`src/rtl/stv_aes_round_mix.sv`:
```
// AES round datapath: (Inv)ShiftRows, (Inv)MixColumns one column per cycle, optional AddRoundKey.
// Define STV_AES_ROUND_ADDKEY_EN to capture round_key and XOR it into out_state.

module stv_aes_mixcolumn (
  input  logic [31:0] col_in,
  input  logic        inverse,
  output logic [31:0] col_out
);

  function automatic logic [7:0] xt(input logic [7:0] b);
    xt = {b[6:0], 1'b0} ^ (b[7] ? 8'h1b : 8'h00);
  endfunction

  logic [7:0] a0, a1, a2, a3;
  logic [7:0] u, v;
  logic [7:0] t;

  // InvMixColumns = MixColumns applied after a cheap pre-mix of opposite bytes.
  always_comb begin
    a0 = col_in[7:0];
    a1 = col_in[15:8];
    a2 = col_in[23:16];
    a3 = col_in[31:24];
    u  = 8'h00;
    v  = 8'h00;
    if (inverse) begin
      u  = xt(xt(a0 ^ a2));
      v  = xt(xt(a1 ^ a3));
      a0 = a0 ^ u;
      a1 = a1 ^ v;
      a2 = a2 ^ u;
      a3 = a3 ^ v;
    end
    t = a0 ^ a1 ^ a2 ^ a3;
    col_out[7:0]   = a0 ^ t ^ xt(a0 ^ a1);
    col_out[15:8]  = a1 ^ t ^ xt(a1 ^ a2);
    col_out[23:16] = a2 ^ t ^ xt(a2 ^ a3);
    col_out[31:24] = a3 ^ t ^ xt(a3 ^ a0);
  end

endmodule

module stv_aes_round_mix (
  input  logic         clk,
  input  logic         rst_n,
  input  logic         in_valid,
  output logic         in_ready,
  input  logic [127:0] in_state,
  input  logic         inverse,
  input  logic         last,
  input  logic [127:0] round_key,
  output logic         out_valid,
  input  logic         out_ready,
  output logic [127:0] out_state
);

  // Handshake: a transfer happens on a rising edge where valid and ready are both high;
  // in_ready is high only in IDLE, out_valid only in DONE, and out_state holds until taken.

  typedef enum logic [1:0] {
    S_IDLE = 2'd0,
    S_MIX  = 2'd1,
    S_DONE = 2'd2
  } state_t;

  state_t       state_q, state_d;
  logic [1:0]   col_q, col_d;
  logic [127:0] buf_q, buf_d;
  logic         inv_q, inv_d;
  logic [31:0]  mix_in;
  logic [31:0]  mix_out;
  logic [127:0] key_val;

  function automatic logic [127:0] shift_rows(input logic [127:0] s, input logic inv);
    logic [127:0] o;
    int src;
    o = '0;
    for (int c = 0; c < 4; c++) begin
      for (int r = 0; r < 4; r++) begin
        src = inv ? ((c - r + 4) % 4) : ((c + r) % 4);
        o[8*(4*c+r) +: 8] = s[8*(4*src+r) +: 8];
      end
    end
    return o;
  endfunction

  assign mix_in = buf_q[{col_q, 5'd0} +: 32];

  stv_aes_mixcolumn u_mix (
    .col_in  (mix_in),
    .inverse (inv_q),
    .col_out (mix_out)
  );

`ifdef STV_AES_ROUND_ADDKEY_EN
  logic [127:0] key_q, key_d;

  always_comb begin
    key_d = key_q;
    if (state_q == S_IDLE && in_valid) begin
      key_d = round_key;
    end
  end

  always_ff @(posedge clk or negedge rst_n) begin
    if (!rst_n) begin
      key_q <= '0;
    end else begin
      key_q <= key_d;
    end
  end

  assign key_val = key_q;
`else
  logic unused_round_key;
  assign unused_round_key = ^round_key;
  assign key_val = '0;
`endif

  always_comb begin
    state_d = state_q;
    col_d   = col_q;
    buf_d   = buf_q;
    inv_d   = inv_q;
    case (state_q)
      S_IDLE: begin
        if (in_valid) begin
          buf_d   = shift_rows(in_state, inverse);
          inv_d   = inverse;
          col_d   = 2'd0;
          state_d = last ? S_DONE : S_MIX;
        end
      end
      S_MIX: begin
        buf_d[{col_q, 5'd0} +: 32] = mix_out;
        col_d = col_q + 2'd1;
        if (col_q == 2'd3) begin
          state_d = S_DONE;
        end
      end
      S_DONE: begin
        if (out_ready) begin
          state_d = S_IDLE;
        end
      end
      default: state_d = S_IDLE;
    endcase
  end

  always_ff @(posedge clk or negedge rst_n) begin
    if (!rst_n) begin
      state_q <= S_IDLE;
      col_q   <= 2'd0;
      buf_q   <= '0;
      inv_q   <= 1'b0;
    end else begin
      state_q <= state_d;
      col_q   <= col_d;
      buf_q   <= buf_d;
      inv_q   <= inv_d;
    end
  end

  assign in_ready  = (state_q == S_IDLE);
  assign out_valid = (state_q == S_DONE);
  assign out_state = out_valid ? (buf_q ^ key_val) : '0;

endmodule
```
`config.mk`:
```
export PLATFORM = asap7
export DESIGN_NAME = stv_aes_round_mix
export DESIGN_NICKNAME = d
export VERILOG_FILES = /design/src/rtl/stv_aes_round_mix.sv
export SDC_FILE = /design/constraint.sdc
export NUM_CORES = 1
export LEC_CHECK = 0
export BUFFER_PORTS_ARGS = -buffer_cell BUFx2_ASAP7_75t_R
export CORE_UTILIZATION = 35
export CORNER = BC
export CTS_BUF_LIST = BUFx4_ASAP7_75t_R
export CTS_CLUSTER_DIAMETER = 10
export DETAILED_ROUTE_END_ITERATION = 8
export PLACE_DENSITY_LB_ADDON = 0.12
export SLEW_MARGIN = 5
export SYNTH_ARGS = -nofsm -noshare
export SYNTH_HDL_FRONTEND = slang
export SYNTH_HIERARCHICAL = 1
export SYNTH_MINIMUM_KEEP_SIZE = 0
export SYNTH_SLANG_ARGS = --single-unit
```
`constraint.sdc`:
```
# times in ps, capacitances in fF
create_clock -name clk -period 464 [get_ports clk]
set_input_delay 23.2 -clock clk [delete_from_list [all_inputs] [get_ports clk]]
set_output_delay 23.2 -clock clk [all_outputs]
set_load 2 [all_outputs]
```
======== After elaboration in Yosys (flattened, before gate mapping) ========
Cells that the tools add are included.
word-level totals
  bits in registers ....................... 133
  bits in latches ......................... 0
  RAM bits ................................ 0
  bits in read-only memories .............. 0
  input port bits ......................... 262
  output and inout port bits .............. 130
  logic and storage cells ................. 91
  memories ................................ 0
operators by class
  $add $sub $neg .......................... 10
  multiply operators ...................... 0
  div/mod/pow operators ................... 0
  order comparisons ....................... 0
  eq/ne operators ......................... 6
  shift operators ......................... 11
  mux-type cells .......................... 27
  bitwise operators ....................... 28
  reduce and logical (&&, ||, !) cells .... 5
operators by type and width
  operator                                                 count
  variable part select 128 x 32 -> 8 bit                   4
  variable part select 128 x 9 -> 8 bit                    4
  2-to-1 mux 128 bit                                       2
  case mux 128 bit (2 select lines)                        1
  XOR 8 bit                                                28
  bitwise mux 128 bit                                      1
  variable shift 32 x 9 -> 128 bit (first input constant)  1
  variable part select 128 x 8 -> 32 bit                   1
  variable part select 32 x 9 -> 128 bit                   1
  adder 29 x 2 -> 29 bit (second input constant)           2
  adder 29 x 3 -> 29 bit (second input constant)           2
  2-to-1 mux 5 bit                                         8
  2-to-1 mux 8 bit                                         4
  2-to-1 mux 2 bit                                         9
  adder 4 x 1 -> 5 bit (second input constant)             2
  adder 4 x 2 -> 5 bit (second input constant)             2
  negation 7 -> 9 bit                                      1
  case mux 2 bit (3 select lines)                          1
  == test 2 bit (second input constant)                    2
  != test 2 bit (second input constant)                    2
  case mux 2 bit (2 select lines)                          1
  AND reduction 2 bit                                      2
  AND reduction 3 bit                                      1
  adder 2 x 1 -> 2 bit (second input constant)             1
  4 further kinds                                          4

======== Depth between registers and ports, before layout ========
Gate-level depths: netlist of run 1.
  depth in word-level cells ............... 16
  depth in mapped cells ................... 16
  mapped depth without buffers ............ 12

======== Modules after synthesis ========
The synthesis of run 1 kept the hierarchy.
modules (own cells, without submodules)
  module             times used  cells each  area each (um2)  seq. area each (um2)
  stv_aes_round_mix  1           1089        133.917          50.418
  stv_aes_mixcolumn  1           223         31.814           0.000

======== Worst setup path after synthesis of run 1 ========
Ideal clock, no wire load.
  path kind ............................... register -> register
  start point ............................. register col_q[0]
  end point ............................... register buf_q[123]
  library setup time ...................... 5.2 ps
  arrival time ............................ 365.0 ps
  data required time ...................... 458.8 ps
  slack ................................... 93.8 ps
  cell stages (with the launch flop) ...... 16
  buffers on the path ..................... 3
  clock period less this slack ............ 370.2 ps
  cells stage by stage .................... DFFASRHQNx1 > BUFx6f > BUFx2 > BUFx3 > NOR2x1 > AO21x1 > AO21x1 > XNOR2x1 > XOR2x2 > AND2x2 > XNOR2x2 > XOR2x2 > XNOR2x2 > XNOR2x2 > AO32x1 > AO21x2
on the way
  word-level cells in the longest chain between the ends .. 15
  elaborated cells between the ends (all ways) .. 46
  those cells by class .................... 1 x add/sub; 3 x shift; 14 x mux; 28 x bitwise
RTL lines
  what                                      line  text
  start: declaration                        67    logic [1:0] col_q, col_d;
  start signal: assignment                  158   col_q <= col_d;
  variable part select 128 x 8 -> 32 bit *  87    assign mix_in = buf_q[{col_q, 5'd0} +: 32];
  net mix_in[14]                            70    logic [31:0] mix_in;
  XOR 8 bit *                               28    v = xt(xt(a1 ^ a3));
  XOR 8 bit *                               11    xt = {b[6:0], 1'b0} ^ (b[7] ? 8'h1b : 8'h00);
  2-to-1 mux 5 bit *                        11
  XOR 8 bit *                               11
  XOR 8 bit                                 30    a1 = a1 ^ v;
  2-to-1 mux 8 bit                          26    if (inverse) begin
  XOR 8 bit (3 in a row)                    34    t = a0 ^ a1 ^ a2 ^ a3;
  XOR 8 bit * (2 in a row)                  38    col_out[31:24] = a3 ^ t ^ xt(a3 ^ a0);
  net mix_out[27]                           71    logic [31:0] mix_out;
  variable part select 32 x 9 -> 128 bit *  135   buf_d[{col_q, 5'd0} +: 32] = mix_out;
  bitwise mux 128 bit *                     135
  case mux 128 bit (2 select lines) *       125   case (state_q)
  end signal: assignment                    159   buf_q <= buf_d;
  end: declaration                          68    logic [127:0] buf_q, buf_d;
Mark *: on every way through the listed nets, which the timed path passes. The rest lies on a longest branch.
A chain may end at the register's enable or synchronous reset.

======== Worst setup path in the final report of run 1 ========
  start point ............................. register col_q[0]
  end point ............................... register buf_q[117]
on the way
  word-level cells in the longest chain between the ends .. 15
  elaborated cells between the ends (all ways) .. 46
  those cells by class .................... 1 x add/sub; 3 x shift; 14 x mux; 28 x bitwise
RTL lines
  what                                      line  text
  variable part select 128 x 8 -> 32 bit *  87
  net mix_in[23]                            70
  XOR 8 bit *                               27    u = xt(xt(a0 ^ a2));
  2-to-1 mux 5 bit *                        11
  XOR 8 bit * (2 in a row)                  11
  XOR 8 bit                                 29    a0 = a0 ^ u;
  2-to-1 mux 8 bit                          26
  XOR 8 bit (3 in a row)                    34
  XOR 8 bit                                 37    col_out[23:16] = a2 ^ t ^ xt(a2 ^ a3);
  XOR 8 bit *                               37
  net mix_out[21]                           71
  variable part select 32 x 9 -> 128 bit *  135
  bitwise mux 128 bit *                     135
  case mux 128 bit (2 select lines) *       125
Marks and branches as above.

==> results of run 1 <==
==> synth_stat cells, types with 2 or more instances <==
cell type	count	area [sq um]
OR5x1	4	0.467
AO21x2	61	6.23
AND4x1	2	0.204
AO211x2	3	0.700
AND2x2	84	7.35
NOR2x1	41	3.59
OR4x1	2	0.204
INVx2	3	0.175
XNOR2x2	115	18.4
OR3x1	5	0.437
DFFASRHQNx1	133	50.4
INVx1	137	5.99
NOR3x1	2	0.321
NAND2x1	40	3.50
BUFx3	21	1.84
OA21x2	9	0.919
XNOR2x1	11	1.92
AO22x1	3	0.394
AND4x2	3	0.350
AO32x1	122	14.2
BUFx2	86	6.27
OAI21x1	2	0.233
OA211x2	34	3.97
AO21x1	197	17.2
AND3x1	133	11.6
NAND3x1	2	0.321
XOR2x2	29	4.65
BUFx6f	10	1.46
AOI22x1	2	0.292
AOI21x1	6	0.700
==> path summary, 6_finish.rpt <==
| check | endpoint | slack (ps) | cells after the start |
|---|---|---|---|
| max in group asynchronous | buf_q[91] | 352 | 5 |
| worst min-delay path | buf_q[32] | 5 | 4 |
| worst max-delay path | buf_q[117] | 27 | 13 |
| worst min register to register | buf_q[33] | 47 | 1 |
| min in group asynchronous | buf_q[112] | 9 | 4 |
| worst max register to register | buf_q[117] | 27 | 13 |
==> worst min-delay path, stage by stage <==
cell	delay, ps
BUFx2	11
BUFx2	12
AO32x1	17
AO21x1	13
==> registers in the layout, indices dropped and copies added (netlist names) <==
register and cells:
inv_q 1, buf_q 128, col_q 2, state_q 2
==> metal layers <==
metal	GRT usage (%)	vias up
M4	3.88	200
M7	0	-
M2	28.0	8318
M6	0	0
M1	-	5321
M5	3.09	2
M3	23.9	1145
==> cell families after synthesis <==
kind of cell	count (synthesis)	share of synthesized area, %
other	1	0.0264
AOI/OAI and AO/OA	441	27.3
xor gates and xnor gates	156	15.2
buffers and inverters	260	9.67
and+or+nand+nor	321	17.4
DFF	133	30.4
==> per-stage QoR <==
stage                     setup WS (ps)  hold WS, ps  cell area (sq um)  utilization, %  std cells
after floorplan                    93.8         6.30                172               -       1444
after global placement             55.1         39.4                188            40.1       1766
after detailed placement           52.8         38.9                188            40.1       1766
after CTS                          43.7       0.0668                200            42.6       1921
after global routing               23.5       0.0242                200            42.7       1926
final                              27.4         5.25                200            42.7       1926
==> cell type report <==
cell class                      instances  area [sq um]  share of cell area [%]
Clock buffer                           20          2.04                    1.02
Clock inverter                          9         0.554                   0.277
Inverter                              141          6.27                    3.13
Multi-Input combinational cell        918          99.2                    49.6
Sequential cell                       133          50.4                    25.2
Tap cell                              160          4.67                    2.33
Tie cell                              133          5.82                    2.90
Timing Repair Buffer                  412          31.2                    15.6
==> impl_metrics.csv, run 1 <==
group,metric,value,unit
outcome,outcome,"finished clean",
drt,ant_nets,0,
setup_path,crit_required,519,ps
grt,grt_max_degree,98,
floorplanning,rows,80,
synth,syn_inst,1312,
timing,slew_viol_final,0,
setup_path,cp_cell_sequence,"BUFx24 -> OA211x2 -> AO21x1 -> XOR2x2 -> XOR2x2 -> XNOR2x1 -> AND2x2 -> XNOR2x1 -> XNOR2x2 -> XNOR2x1 -> AO22x1 -> AO21x2 -> BUFx2",
clocking,clk_pin_slew,16,ps
setup_path,critical_path.most_common_cell,"XNOR2x1",
synth,syn_area_per_cell,0.126,sq um
clocking,cts_root_buf,"BUFx4",
drt,wl_m2,2200,microns
clocking,cts_tree,"done",
clocking,cts_hold_buf,126,
drt,vias,15000,
cells_and_area,layout.nets,2018,
clocking,cts_buffers,17,
timing,max_slew.worst_pin.slew,295,ps
timing,rsz0062_at_grt,"no",
clocking,clk_latency,59,ps
flow_run,drv_cap,0,
cells_and_area,diodes,0,
floorplanning,dieHeight,23.8,microns
drt,drt_iter0_drc,380,
floorplanning,pin_count,392,
place,gp_congestion,0.595,
setup_path,startpoint,"col_q[0]",
synth,yosys_register_bits,133,
drt,m3_length,2750,microns
cells_and_area,fillers,2673,
place,port_buffers,263,
setup_path,r2r_start,"col_q[0]",
setup_path,cp_slowest_cell,"DFFASRHQNx1",
grt,grt_pass1_wl,8170,microns
floorplanning,start_util,35.3,%
synth,seq_area_frac_synth,30.4,%
synth,synth_warnings,33,
clocking,cts_setup_buffers,0,
floorplanning,coreArea,469,sq um
timing,period_needed,437,ps
setup_path,cp_max_fo,65,
worst_hold_path,min_path_type,"in2reg",
clocking,post_cts_resized,0,
timing,post-route-period-util,94.1,%
drt,viasPerCell,7.78,
timing,hold_viol,0,
synth,ys.flop_type,"DFFASRHQNx1",
clocking,cts_buffer_depth,2,
drt,route.detailed.drc,0,
cells_and_area,mostFrequentLayoutCells,"BUFx2, AO21x1, INVx1",
grt,grt-ovfl-total,0,
cells_and_area,drive_above_1_share,44.6,%
drt,dr.pass1.iters,4,
setup_path,crit_path_start_kind,"register",
timing,setup_viol,0,
timing,setup_tns,0,ps
worst_hold_path,min_from,"in_state[32]",
synth,synth.distinct_cells,40,
timing,fmax,2290,MHz
drt,finalWirelength,5770,microns
floorplanning,dieArea,565,sq um
place,place_hpwl,4140,microns
grt,grt_pass1_vias,13200,
drt,wl_m4,629,microns
floorplanning,die_w,23.8,microns
cells_and_area,final_common_cell,"BUFx2",
clocking,h-tree-depth,4,
timing,finClkSkew,4.67,ps
drt,wl_per_cell,3.00,microns
setup_path,path_buf_inv,2,
setup_path,cp_slowest_stage_delay,58,ps
synth,synthArstFlopShare,100,%
cells_and_area,synthToLayoutAreaGrowth,20.8,%
clocking,cts_sinks,133,
grt,grt.total_usage,12.0,%
drt,top_signal_layer_used,"M6",
setup_path,worstSetupEndpointType,"register",
timing,max_slew_margin,7.87,%
synth,syn_area,166,sq um
setup_path,worst-setup-path-type,"reg2reg",
setup_path,path_delay_family,"XOR/XNOR gates",
setup_path,critical_path_arrival,492,ps
Power of run 1 is left out: the tool's default activity adds up to more than one toggle a clock period on the data nets, which glitch-free logic cannot reach.
==> run 2: changes to the inputs <==
--- a/config.mk
+++ b/config.mk
@@ -11,6 +11,7 @@
 export CTS_BUF_LIST = BUFx4_ASAP7_75t_R
 export CTS_CLUSTER_DIAMETER = 10
 export DETAILED_ROUTE_END_ITERATION = 8
+export MAX_ROUTING_LAYER = M5
 export PLACE_DENSITY_LB_ADDON = 0.12
 export SLEW_MARGIN = 5
 export SYNTH_ARGS = -nofsm -noshare
==> constraint.sdc (replaced) <==
# times in ps, capacitances in fF
create_clock -name clk -period 464 [get_ports clk]
set_input_delay 139.2 -clock clk [delete_from_list [all_inputs] [get_ports clk]]
set_output_delay 139.2 -clock clk [all_outputs]
set_load 2 [all_outputs]
==> run 2 against run 1 <==
Against the previous run:
- first-iteration DRC count up 2.1%
- final cell count down 6.5%
- final area down 4.6%
- global-route usage up 3.6 points
- maximum frequency down 3.9%
==> impl_metrics.csv, run 2 (same netlist as run 1, synthesis figures left out) <==
group,metric,value,unit
clocking,h-tree-depth,4,
cells_and_area,multi_input_area,99.2,sq um
timing,slew_viol_final,0,
drt,vias,14400,
cells_and_area,mostFrequentLayoutCells,"BUFx2, AO21x1, INVx1",
floorplanning,rows,80,
timing,period_needed,454,ps
timing,finClkSkew,9.40,ps
cells_and_area,fillers,2549,
place,place_hpwl,4190,microns
setup_path,cp_slowest_cell,"DFFASRHQNx1",
timing,max_slew.worst_pin.slew,226,ps
setup_path,r2r_setup_slack,10,ps
timing,post-route-period-util,97.9,%
cells_and_area,layout.nets,1892,
drt,ant_nets,0,
worst_hold_path,min_from,"buf_q[65]",
clocking,cts_hold_buf,0,
setup_path,cp_max_fo,90,
timing,rsz0062_at_grt,"no",
cells_and_area,ff_latch_area,50.4,sq um
place,post_dp_cell_area,188,sq um
drt,viasPerCell,8.01,
place,port_buffers,263,
drt,finalWirelength,5740,microns
cells_and_area,diodes,0,
drt,wl_per_cell,3.19,microns
floorplanning,die_w,23.8,microns
clocking,cts_sinks,133,
grt,grt_max_degree,107,
timing,setup_tns,0,ps
floorplanning,dieHeight,23.8,microns
cells_and_area,final_common_cell,"BUFx2",
worst_hold_path,min_path_type,"reg2reg",
timing,setup_viol,0,
drt,wl_m4,589,microns
cells_and_area,drive_above_1_share,40.3,%
timing,max_slew_margin,29.2,%
clocking,post_cts_resized,0,
setup_path,worst-setup-path-type,"reg2reg",
clocking,cts_buffers,17,
outcome,outcome,"finished clean",
cells_and_area,synthToLayoutAreaGrowth,15.3,%
drt,route.detailed.drc,0,
drt,wl_m2,2200,microns
setup_path,cp_slowest_stage_delay,55,ps
drt,drt_iter0_drc,388,
setup_path,cp_cell_sequence,"BUFx24 -> NAND2x1 -> OA211x2 -> AO21x1 -> XNOR2x2 -> XOR2x2 -> XNOR2x1 -> AO21x1 -> AO211x2 -> AO211x2 -> AND4x2 -> AO32x1 -> AO21x2",
grt,grt_pass1_wl,8130,microns
setup_path,r2r_start,"col_q[0]",
clocking,cts_root_buf,"BUFx4",
clocking,cts_setup_buffers,0,
grt,grt-ovfl-total,0,
setup_path,worstSetupEndpointType,"register",
setup_path,crit_required,508,ps
cells_and_area,largest_reg_flops,128,
clocking,clk_pin_slew,18,ps
floorplanning,pin_count,392,
timing,fmax,2200,MHz
setup_path,rr_worst_depth,13,
floorplanning,start_util,35.3,%
drt,m3_length,2730,microns
worst_hold_path,holdPathStages,1,
grt,grt.total_usage,15.6,%
setup_path,crit_path_start_kind,"register",
clocking,clk_latency,63,ps
setup_path,critical_path_arrival,498,ps
floorplanning,dieArea,565,sq um
clocking,cts_buffer_depth,2,
cells_and_area,design_area,191,sq um
worst_hold_path,hold_end,"buf_q[65]",
cells_and_area,regMostFlops,"buf_q",
flow_run,drv_cap,0,
floorplanning,coreArea,469,sq um
setup_path,worstReg2RegEnd,"buf_q[52]",
grt,grt_pass1_vias,12800,
cells_and_area,reg_top3,"buf_q x128, col_q x2, state_q x2",
clocking,cts_tree,"done",
drt,dr.pass1.iters,4,
timing,hold_viol,0,
place,gp_congestion,0.658,
## run 2: cell types whose count changed in the layout (fill, tap and decap cells not counted), sizes merged
| cell | before | now |
|---|---|---|
| INV | 150 | 147 |
| BUF | 432 | 309 |
## run 2: layout make-up
class | instances | area share, %
inverter | 141 | 3.28
multi-input combinational | 918 | 51.9
tap | 160 | 2.44
clock inverter | 6 | 0.206
tie | 133 | 3.04
sequential | 133 | 26.4
clock buffer | 23 | 1.23
timing repair buffer | 286 | 11.5
## run 2: metal layers
layer  global-route usage [%]  vias to the layer above  share of wire [%]
M7                          -                        -                  0
M5                       3.11                        0                3.7
M1                          -                     5066                  -
M6                          -                        0                  0
M2                       27.4                     8133                 38
M3                       23.7                     1030                 48
M4                       4.50                      194                 10
## run 2: worst max-delay path: cells and delay by family, from the launching register on
kind                      cells  cell delay (ps)
AOI/OAI and AO/OA             7              150
buffers and inverters         1               31
xor gates and xnor gates      3               91
and+or+nand+nor               2               59
DFF                           1               55
## run 2: how the worst max path moves through the flow
stage / slack, ps / cells past startpoint / end / from
4_1_cts: 46 / 12 / buf_q[52] / col_q[1]
3_5_place_dp: 53 / 12 / buf_q[116] / col_q[1]
2_1_floorplan: 94 / 15 / buf_q[123] / col_q[0]
6_report: 10 / 13 / buf_q[52] / col_q[0]
5_1_grt: 18 / 13 / buf_q[52] / col_q[0]
3_3_place_gp: 56 / 12 / buf_q[116] / col_q[1]
## run 2: metrics by stage
| step | setup slack, ps | instances | hold WS (ps) | utilization [%] |
|---|---|---|---|---|
| floorplan | 93.8 | 1444 | 42.2 | - |
| global placement | 56.0 | 1771 | 45.8 | 40.2 |
| detailed placement | 53.4 | 1771 | 46.3 | 40.2 |
| CTS | 45.6 | 1800 | 46.4 | 40.8 |
| global route | 17.9 | 1800 | 46.2 | 40.8 |
| finish | 9.54 | 1800 | 46.4 | 40.8 |
Power of run 2 is left out for the same reason.
